===== config.mk =====
export PLATFORM = asap7
export DESIGN_NAME = onehot_rotator_n
export DESIGN_NICKNAME = d
export VERILOG_FILES = /design/src/rtl/onehot_rotator_n.sv
export SDC_FILE = /design/constraint.sdc
export NUM_CORES = 1
export LEC_CHECK = 0
export ABC_AREA = 1
export BUFFER_PORTS_ARGS = -buffer_cell BUFx2_ASAP7_75t_R
export CORE_MARGIN = 2.5
export CORE_UTILIZATION = 30
export CORNER = WC
export CTS_BUF_LIST = BUFx8_ASAP7_75t_R
export CTS_CLUSTER_SIZE = 28
export DETAILED_ROUTE_END_ITERATION = 8
export PLACE_DENSITY_LB_ADDON = 0.12
export SLEW_MARGIN = 5
export SYNTH_ARGS = -nofsm -noshare
export SYNTH_HDL_FRONTEND = slang
export SYNTH_SLANG_ARGS = --single-unit

===== constraint.sdc =====
# times in ps, capacitances in fF
create_clock -name clk -period 590 [get_ports clk]
set_input_delay 177 -clock clk [delete_from_list [all_inputs] [get_ports clk]]
set_output_delay 177 -clock clk [all_outputs]
set_load 5 [all_outputs]

===== src/rtl/onehot_rotator_n.sv =====
// -----------------------------------------------------------------------------
// onehot_rotator_n
//
// A registered one-hot position register. The active bit can be loaded
// directly, rotated manually left or right, or rotated automatically once
// every period+1 cycles.
//
// Parameters
//   WIDTH    one-hot output width (2..64)
//   STEP_W   width of the rotation-amount input
//   PERIOD_W width of the auto-rotate period input and of the auto counter
//
// Ports
//   clk       single clock, rising-edge active
//   reset     synchronous active-high reset
//   in1       manual rotate-left request (towards MSB)
//   in2       manual rotate-right request (towards LSB)
//   step      positions moved per rotation, applied modulo WIDTH
//   load      load request for load_pos
//   load_pos  target active-bit index
//   auto_en   enable periodic auto-rotation
//   auto_dir  auto direction: 0 = left, 1 = right
//   period    auto tick every period+1 cycles
//   out       registered one-hot vector, out = 1 << pos
//   pos       registered index of the active bit
//   wrap      one-cycle pulse: rotation crossed the WIDTH-1/0 boundary
//   load_err  one-cycle pulse: load_pos was out of range and was rejected
// -----------------------------------------------------------------------------
module onehot_rotator_n #(
  parameter  int WIDTH    = 8,
  parameter  int STEP_W   = 3,
  parameter  int PERIOD_W = 4,
  localparam int POS_W    = ($clog2(WIDTH) > 1) ? $clog2(WIDTH) : 1
) (
  input  logic                clk,
  input  logic                reset,
  input  logic                in1,
  input  logic                in2,
  input  logic [STEP_W-1:0]   step,
  input  logic                load,
  input  logic [POS_W-1:0]    load_pos,
  input  logic                auto_en,
  input  logic                auto_dir,
  input  logic [PERIOD_W-1:0] period,
  output logic [WIDTH-1:0]    out,
  output logic [POS_W-1:0]    pos,
  output logic                wrap,
  output logic                load_err
);

  localparam logic [31:0] WIDTH_U = 32'(WIDTH);

  logic [POS_W-1:0]    pos_q, pos_d;
  logic [WIDTH-1:0]    out_q, out_d;
  logic                wrap_q, wrap_d;
  logic                load_err_q, load_err_d;
  logic [PERIOD_W-1:0] cnt_q, cnt_d;

  logic [31:0]         eff_step;
  logic [31:0]         pos_ext;
  logic [31:0]         left_sum;
  logic [POS_W-1:0]    left_pos, right_pos;
  logic                left_wrap, right_wrap;
  logic                manual;
  logic                auto_tick;

  assign manual    = in1 | in2;
  assign auto_tick = auto_en && (cnt_q == period);

  // Both rotation candidates are computed every cycle in 32-bit arithmetic so
  // that pos + s never overflows before the modulo correction. With s < WIDTH a
  // single conditional subtract/add is enough, and s = 0 can never wrap.
  always_comb begin
    eff_step   = 32'(step) % WIDTH_U;
    pos_ext    = 32'(pos_q);
    left_sum   = pos_ext + eff_step;
    left_wrap  = left_sum >= WIDTH_U;
    left_pos   = POS_W'(left_wrap ? left_sum - WIDTH_U : left_sum);
    right_wrap = pos_ext < eff_step;
    right_pos  = POS_W'(right_wrap ? pos_ext + WIDTH_U - eff_step
                                   : pos_ext - eff_step);
  end

  // Priority: load > manual > auto tick. Any load or manual action clears the
  // auto counter, which also discards a coincident auto tick.
  always_comb begin
    // NOTE: every signal gets a default before any branch so no path leaves
    // it unassigned, which would otherwise infer a latch.
    pos_d      = pos_q;
    wrap_d     = 1'b0;
    load_err_d = 1'b0;
    cnt_d      = cnt_q;

    if (load) begin
      cnt_d = '0;
      if (32'(load_pos) < WIDTH_U) pos_d = load_pos;
      else                         load_err_d = 1'b1;
    end else if (manual) begin
      cnt_d = '0;
      // in1 & in2 together is a manual hold: counter cleared, pos unchanged.
      if (in1 && !in2) begin
        pos_d  = left_pos;
        wrap_d = left_wrap;
      end else if (!in1 && in2) begin
        pos_d  = right_pos;
        wrap_d = right_wrap;
      end
    end else if (!auto_en) begin
      cnt_d = '0;
    end else if (auto_tick) begin
      cnt_d = '0;
      if (auto_dir) begin
        pos_d  = right_pos;
        wrap_d = right_wrap;
      end else begin
        pos_d  = left_pos;
        wrap_d = left_wrap;
      end
    end else begin
      // A counter already above period (period lowered mid-run) keeps
      // counting and rolls over to 0 before it can match again.
      cnt_d = cnt_q + 1'b1;
    end

    // The one-hot vector is derived from the next position and registered
    // alongside it, so out never has a combinational path from the inputs.
    out_d = {{(WIDTH-1){1'b0}}, 1'b1} << pos_d;
  end

  always_ff @(posedge clk) begin
    // NOTE: registers use non-blocking assignments so every flop samples the
    // pre-edge values, independent of statement order.
    if (reset) begin
      pos_q      <= '0;
      out_q      <= {{(WIDTH-1){1'b0}}, 1'b1};
      wrap_q     <= 1'b0;
      load_err_q <= 1'b0;
      cnt_q      <= '0;
    end else begin
      pos_q      <= pos_d;
      out_q      <= out_d;
      wrap_q     <= wrap_d;
      load_err_q <= load_err_d;
      cnt_q      <= cnt_d;
    end
  end

  assign out      = out_q;
  assign pos      = pos_q;
  assign wrap     = wrap_q;
  assign load_err = load_err_q;

endmodule


==> flow_summary.toml, run 1 <==
[clock_tree]
htree_levels = 1
cts_max_path_buffers = 2
clockRootBuffer = "BUFx8"
ctsResizeCount = 0
cts_buffers = 3
worst_setup_hold_path_clk_slew_ps = 20
cts_tree = "built"
post-cts-setup-buffer-count = 0
worstSkewPairLatency_ps = 62
cts_sinks = 16
holdBufCountCts = 0

[placed_design]
place_hpwl_um = 307
io_buffers = 28
place_ws_ps = -39.8
dpl_cell_area_um2 = 20.0
gp_congestion = 0.520

[timing]
hold_viol_final = 0
setup_tns_ps = 0
finalClockSkew_ps = 1.69
period_needed_ps = 561
relSlewSlack_pct = 66.0
grt_setup_unrepaired = "false"
max_freq_mhz = 1780
setup_violations = 0
final-max-slew-violation-count = 0
worst_slack_ps = 29.3
tightest_slew_ps = 109
period_share_pct = 95.0

[floorplanning]
core_area_um2 = 50.8
die_y_um = 12.3
dieArea_um2 = 151
io_pins = 30
die_x_um = 12.3
num_rows = 26
start_util_pct = 31.5

[finish]
final_core_util_pct = 40.7
nets = 193
nFillCells = 292
ff_latch_area_um2 = 4.67
final_common_cell = "BUFx2"
layout.cells.most_common_list = "BUFx2, INVx1, NOR2x1"
final_area_um2 = 20.7
syn_to_final_growth_pct = 29.3
multiInputGateArea_um2 = 9.67
n_antenna_cell = 0
layout-drive-gt1-share_pct = 36.3

[power_and_ir_drop]
power_mw = 0.0794
power.leakage_nw = 213
peakVddDrop_uv = 1020
power.density_mw_per_mm2 = 3840

[synth]
syn_inst = 134
syn_avg_cell_area_um2 = 0.119
syn_area_um2 = 16.0
synth.largest_area_cell = "DFFHQNx1"
synth_top_cells_by_area = "DFFHQNx1, NOR2x1, INVx1"
yosys_warnings = 1
ys_ff_latch = 16
synth_cell_types = 29
synth_top_area_share_pct = 29.2
synth_nets = 155
synth-seq-area-share_pct = 29.2

[setup_path]
path_cells = "BUFx2 > AND2x2 > FAx1 > INVx1 > FAx1 > BUFx3 > AOI22x1 > OAI21x1 > AOI21x1 > OAI21x1 > BUFx3 > NAND3x2 > NOR2x1"
reg2regPathDepth = 13
worst_ep_arrival_time_ps = 615
rrSetupSlack_ps = 52
setup.worst_path.start = "step[0]"
max_stage_delay_ps = 84
crit_fanout = 5
cpMaxStageDelayCell = "FAx1"
crit_type = "input pin to flip-flop"
worst_r2r_endpoint = "out[6]"
end_kind = "flip-flop"
r2r_start = "pos[0]"
start_kind = "input pin"
cp.required_ps = 645

[hold_path]
hp-class = "flip-flop to flip-flop"
whs_endpoint = "cnt_q[0]"
min-delay-start = "cnt_q[0]"
hold-path-cell-count = 1

[drt]
ant_nets = 0
drt-initial-drc-count = 6
wl_um = 336
drtPass1Iterations = 2
wl_m4_um = 40
post_drt_wl_per_cell_um = 1.51
vias_per_cell = 4.91
drt-m2-wl_um = 118
route.m3.wl_um = 154
num_vias = 1094
drc = 0

[grt]
grt.total_usage_pct = 2.84
overflow = 0
grt_max_degree = 10
grt_pass1_vias = 1152
grt_pass1_wl_um = 532

[run]
maxCapViolations = 0

[run_status]
outcome = "finished clean"
[layout make-up]
type                       instances  share of cell area, %
timing repair buffer              34                   12.3
tap                               52                   7.33
inverter                          33                   7.48
sequential                        16                   22.6
tie                                1                  0.212
multi-input combinational         83                   46.8
clock buffer                       4                   3.39
[cell usage after synthesis]
| master | n |
|---|---|
| FAx1 | 4 |
| OAI21x1 | 8 |
| INVx2 | 5 |
| AND4x1 | 2 |
| AO22x1 | 1 |
| XNOR2x2 | 2 |
| NOR2x1 | 19 |
| XOR2x2 | 4 |
| OA21x2 | 1 |
| AOI22x1 | 2 |
| NOR3x1 | 1 |
| OR3x1 | 2 |
| DFFHQNx1 | 16 |
| AND2x2 | 4 |
| NAND3x2 | 1 |
| AND3x1 | 2 |
| BUFx2 | 1 |
| XNOR2x1 | 2 |
| NAND3x1 | 3 |
| INVx3 | 1 |
| INVx1 | 27 |
| OR2x2 | 1 |
| AO21x1 | 4 |
| AO21x2 | 1 |
| NAND2x1 | 10 |
| NOR2x2 | 4 |
| TIELOx1 | 1 |
| AND5x1 | 2 |
| AOI21x1 | 3 |
[metal layers]
| metal | share of wire [%] | vias to the layer above | GRT usage [%] |
|---|---|---|---|
| M7 | 0 | - | 0 |
| M6 | 0 | 0 | 0 |
| M5 | 6.5 | 0 | 1.30 |
| M4 | 12 | 19 | 2.12 |
| M3 | 46 | 43 | 5.64 |
| M2 | 35 | 564 | 4.86 |
| M1 | - | 468 | - |
[metrics by stage]
step | cells | hold WS (ps)
after CTS | 223 | 119
after global placement | 219 | 117
after floorplan | 134 | 111
after detailed placement | 219 | 118
after global routing | 223 | 121
final | 223 | 117
[state kept, by name (all words and copies together) (netlist names)]
signal  count
out         8
wrap        1
pos         3
cnt_q       4
[report_power, final]
part	internal [mW]	total (mW)	switching (mW)
logic	0.0105	0.0250	0.0143
registers	0.0270	0.0281	0.00102
clock network	0.0179	0.0263	0.00832
total	0.0555	0.0794	0.0237
[critical path, delay by kind of cell]
family,cells,cell delay (ps)
and+or+nand+nor,3,91
buffers and inverters,4,136
adders and majority gates,2,114
AOI/OAI and AO/OA,4,96
[cell families after synthesis]
logic type      Yosys count  synth area share [%]
xor+xnor                  8                  8.20
other cells               1                 0.273
compound gates           20                  14.1
simple gates             51                  33.0
flops                    16                  29.2
fa+ha+maj                 4                  5.10
buf+inv                  34                  10.1
[worst max path at each step]
stage	slack (ps)	endpoint	depth (start not counted)
6_report	29	out[6]	13
5_1_grt	4	out[6]	13
4_1_cts	26	out[6]	13
3_5_place_dp	-40	out[6]	13
3_3_place_gp	-36	out[6]	13
2_1_floorplan	12	out[1]	10
No activity file was read; power rests on OpenSTA's default activity.
==> inputs of run 2 (changes only) <==
--- a/config.mk
+++ b/config.mk
@@ -7,6 +7,7 @@
 export LEC_CHECK = 0
 export ABC_AREA = 1
 export BUFFER_PORTS_ARGS = -buffer_cell BUFx2_ASAP7_75t_R
+export CORE_ASPECT_RATIO = 1.25
 export CORE_MARGIN = 2.5
 export CORE_UTILIZATION = 30
 export CORNER = WC
==> flow_summary.toml, run 2 (synthesis gave the netlist of run 1 again) <==
[grt]
grt_pass1_wl_um = 526
grt.total_usage_pct = 2.76
grt_pass1_vias = 1133
overflow = 0
grt_max_degree = 10

[setup_path]
crit_buf_inv = 4
end_kind = "flip-flop"
max_stage_delay_ps = 85
crit_type = "input pin to flip-flop"
path_cells = "BUFx2 > AND2x2 > FAx1 > INVx1 > FAx1 > BUFx3 > AOI22x1 > OAI21x1 > AOI21x1 > OAI21x1 > BUFx3 > NAND3x2 > NOR2x1"
start_kind = "input pin"
cp.required_ps = 644
crit_fanout = 5
worst_ep_arrival_time_ps = 615
cpMaxStageDelayCell = "FAx1"
critPathTopFamily = "buffers and inverters"

[power_and_ir_drop]
peakVddDrop_uv = 1360
p_int_mw = 0.0555
power.density_mw_per_mm2 = 3790
power_mw = 0.0791
power.share.switching_pct = 29.6
seq_power_share_pct = 35.5
pwr-share-comb_pct = 31.4
clkPwrFrac_pct = 33.1
power.leakage_nw = 214
switching_power_mw = 0.0234

[finish]
syn_to_final_growth_pct = 30.7
nFillCells = 269
final_area_um2 = 20.9
ff_latch_area_um2 = 4.67
layout-drive-gt1-share_pct = 36.6
nets = 194
final_common_cell = "BUFx2"
layout.cells.most_common_list = "BUFx2, INVx1, NOR2x1"
multiInputGateArea_um2 = 9.67
final_core_util_pct = 41.2
fin_cells = 230
largest_reg_flops = 8
n_antenna_cell = 0

[timing]
setup_violations = 0
final-max-slew-violation-count = 0
finalClockSkew_ps = 2.51
grt_setup_unrepaired = "false"
period_share_pct = 95.0
period_needed_ps = 561
tightest_slew_ps = 105
hold_viol_final = 0
relSlewSlack_pct = 67.3
max_freq_mhz = 1780

[drt]
ant_nets = 0
post_drt_wl_per_cell_um = 1.43
drc = 0
route.m3.wl_um = 158
vias_per_cell = 4.68
drt-m2-wl_um = 105
drtPass1Iterations = 2
wl_um = 330
num_vias = 1077
drt-initial-drc-count = 6
wl_m4_um = 35

[clock_tree]
htree_levels = 1
cts_buffers = 3
cts_tree = "built"
post-cts-setup-buffer-count = 0
ctsResizeCount = 0
worstSkewPairLatency_ps = 62
cts_max_path_buffers = 2
cts_sinks = 16
clockRootBuffer = "BUFx8"
holdBufCountCts = 0
worst_setup_hold_path_clk_slew_ps = 19

[floorplanning]
core_area_um2 = 50.7
num_rows = 29
die_y_um = 13.2
dieArea_um2 = 152
die_x_um = 11.5
io_pins = 30
start_util_pct = 31.5

[run_status]
outcome = "finished clean"

[placed_design]
numPlacedInstances = 226
gp_congestion = 0.479
dpl_cell_area_um2 = 20.2
place_hpwl_um = 305
io_buffers = 28

[hold_path]
hp-class = "flip-flop to flip-flop"

[run]
maxCapViolations = 0
## run 2: changes by cell type in the layout (fill, tap and decap cells not counted), sizes merged
cell | before | now
BUF | 38 | 39
## run 2: through the flow
step	setup TNS, ps	hold WS (ps)	worst slack, ps
after floorplan	0	111	11.8
after global placement	-286	117	-35.2
after detailed placement	-319	115	-39.9
after CTS	0	116	26.5
after global routing	0	123	4.23
final	0	116	29.4
## run 2: area by class of cell
class,count,share of cell area [%]
Timing Repair Buffer,35,12.4
Tie cell,1,0.209
Multi-Input combinational cell,83,46.2
Tap cell,58,8.09
Inverter,33,7.39
Clock buffer,4,3.35
Sequential cell,16,22.3
## run 2: path summary, 6_finish.rpt
kind,from,endpoint,slack [ps],cells past startpoint
hold reg to reg,cnt_q[0],cnt_q[0],116,1
setup / recovery,step[0],out[5],29,13
setup reg to reg,pos[0],out[5],73,12
hold / removal,cnt_q[0],cnt_q[0],116,1
## run 2: worst register-to-register path: stages, from the launching register on
cell      delay, ps
DFFHQNx1         90
AND2x2           45
FAx1             30
INVx1            29
FAx1             85
BUFx3            42
AOI22x1          24
OAI21x1          22
AOI21x1          24
OAI21x1          26
BUFx3            36
NAND3x2          30
NOR2x1           27
## run 2: power groups by stage
stage	clock network (mW)	logic [mW]	registers [mW]
CTS	0.0268	0.0252	0.0281
detailed placement	0	0.0252	0.0289
finish	0.0262	0.0249	0.0281
global route	0.0278	0.0264	0.0282
floorplan	0	0.0178	0.0288
global placement	0	0.0251	0.0289
## run 2: layer usage
| metal | GRT usage [%] | part of all wire [%] |
|---|---|---|
| M7 | 0 | 0 |
| M6 | 0 | 0 |
| M5 | 1.68 | 9.1 |
| M4 | 1.93 | 11 |
| M3 | 5.54 | 48 |
| M2 | 4.41 | 32 |
==> inputs of run 3 (changes only) <==
--- a/config.mk
+++ b/config.mk
@@ -14,6 +14,7 @@
 export CTS_BUF_LIST = BUFx8_ASAP7_75t_R
 export CTS_CLUSTER_SIZE = 28
 export DETAILED_ROUTE_END_ITERATION = 8
+export MAX_ROUTING_LAYER = M5
 export PLACE_DENSITY_LB_ADDON = 0.12
 export SLEW_MARGIN = 5
 export SYNTH_ARGS = -nofsm -noshare
==> flow_summary.toml, run 3 (synthesis gave the netlist of run 1 again) <==
[run_status]
outcome = "finished clean"

[setup_path]
reg2regPathDepth = 12
crit_type = "input pin to flip-flop"
end_kind = "flip-flop"
worst_ep_arrival_time_ps = 615
cp.required_ps = 645
crit_fanout = 5
worst_r2r_endpoint = "out[6]"
rrSetupSlack_ps = 73
start_kind = "input pin"
r2r_start = "pos[0]"

[finish]
final_core_util_pct = 41.2
final_common_cell = "BUFx2"
syn_to_final_growth_pct = 30.7
largest_reg_flops = 8
n_antenna_cell = 0
layout.cells.most_common_list = "BUFx2, INVx1, NOR2x1"
layout-drive-gt1-share_pct = 36.6
nFillCells = 278
nets = 194
final_area_um2 = 20.9

[timing]
final-max-slew-violation-count = 0
relSlewSlack_pct = 67.1
worst_slack_ps = 30.1
tightest_slew_ps = 105
period_share_pct = 94.9
grt_setup_unrepaired = "false"
hold_viol_final = 0
finalClockSkew_ps = 2.13
max_freq_mhz = 1790
period_needed_ps = 560
setup_violations = 0

[clock_tree]
post-cts-setup-buffer-count = 0
cts_sinks = 16
htree_levels = 1
ctsResizeCount = 0
worstSkewPairLatency_ps = 62
worst_setup_hold_path_clk_slew_ps = 19
holdBufCountCts = 0
cts_tree = "built"
clockRootBuffer = "BUFx8"
cts_buffers = 3
cts_max_path_buffers = 2

[placed_design]
place_ws_ps = -39.7
place_hpwl_um = 303
dpl_cell_area_um2 = 20.2
io_buffers = 28
gp_congestion = 0.513

[grt]
overflow = 0
grt_pass1_wl_um = 533
grt_pass1_vias = 1125
grt.total_usage_pct = 3.60
grt_max_degree = 10

[hold_path]
whs_endpoint = "cnt_q[0]"
hold-path-cell-count = 1
min-delay-start = "cnt_q[0]"
hp-class = "flip-flop to flip-flop"

[drt]
drt-initial-drc-count = 7
post_drt_wl_per_cell_um = 1.42
wl_um = 327
drc = 0
wl_m4_um = 30
route.m3.wl_um = 158
vias_per_cell = 4.66
drtPass1Iterations = 2
drt-m2-wl_um = 109
num_vias = 1072
ant_nets = 0

[floorplanning]
start_util_pct = 31.5
io_pins = 30
dieArea_um2 = 152
core_area_um2 = 50.7
num_rows = 29
die_x_um = 11.5
die_y_um = 13.2

[power_and_ir_drop]
power.leakage_nw = 214
peakVddDrop_uv = 1040
power.density_mw_per_mm2 = 3790

[run]
maxCapViolations = 0
## run 3: metal layers
metal	GRT usage (%)	vias to the layer above	share of wire, %
M7	-	-	0
M6	-	0	0
M5	1.60	0	8.6
M4	1.70	22	9.2
M3	5.63	43	48
M2	4.61	537	33
M1	-	470	-
## run 3: worst max-delay path by stage
stage	cells after the start	from	slack [ps]	endpoint
finish	13	step[0]	30	out[4]
detailed placement	13	step[0]	-40	out[4]
global route	13	step[0]	4	out[4]
global placement	13	step[0]	-35	out[7]
CTS	13	step[0]	26	out[4]
floorplan	10	step[0]	12	out[1]
## run 3: critical path, cell delays in order
cell and delay, ps:
BUFx2 29, AND2x2 34, FAx1 30, INVx1 29
FAx1 85, BUFx3 42, AOI22x1 23, OAI21x1 22
AOI21x1 24, OAI21x1 26, BUFx3 36, NAND3x2 30
NOR2x1 27
## run 3: through the flow
step / cells / power (mW) / TNS, ps / hold WS (ps)
finish: 230 / 0.0791 / 0 / 118
detailed placement: 226 / 0.0541 / -313 / 117
global placement: 226 / 0.0540 / -287 / 116
global route: 230 / 0.0823 / 0 / 123
floorplan: 134 / 0.0465 / 0 / 111
CTS: 230 / 0.0800 / 0 / 119
## run 3: layout make-up
type | instances | area (um^2) | area share [%]
Multi-Input combinational cell | 83 | 9.67 | 46.2
Sequential cell | 16 | 4.67 | 22.3
Tap cell | 58 | 1.69 | 8.09
Clock buffer | 4 | 0.700 | 3.35
Timing Repair Buffer | 35 | 2.60 | 12.4
Inverter | 33 | 1.55 | 7.39
Tie cell | 1 | 0.0437 | 0.209
## run 3: power breakdown
part / switching, mW / internal [mW] / leakage (nW)
clock: 0.00820 / 0.0179 / 13.2
combinational: 0.0142 / 0.0105 / 158
sequential: 0.00102 / 0.0270 / 42.7
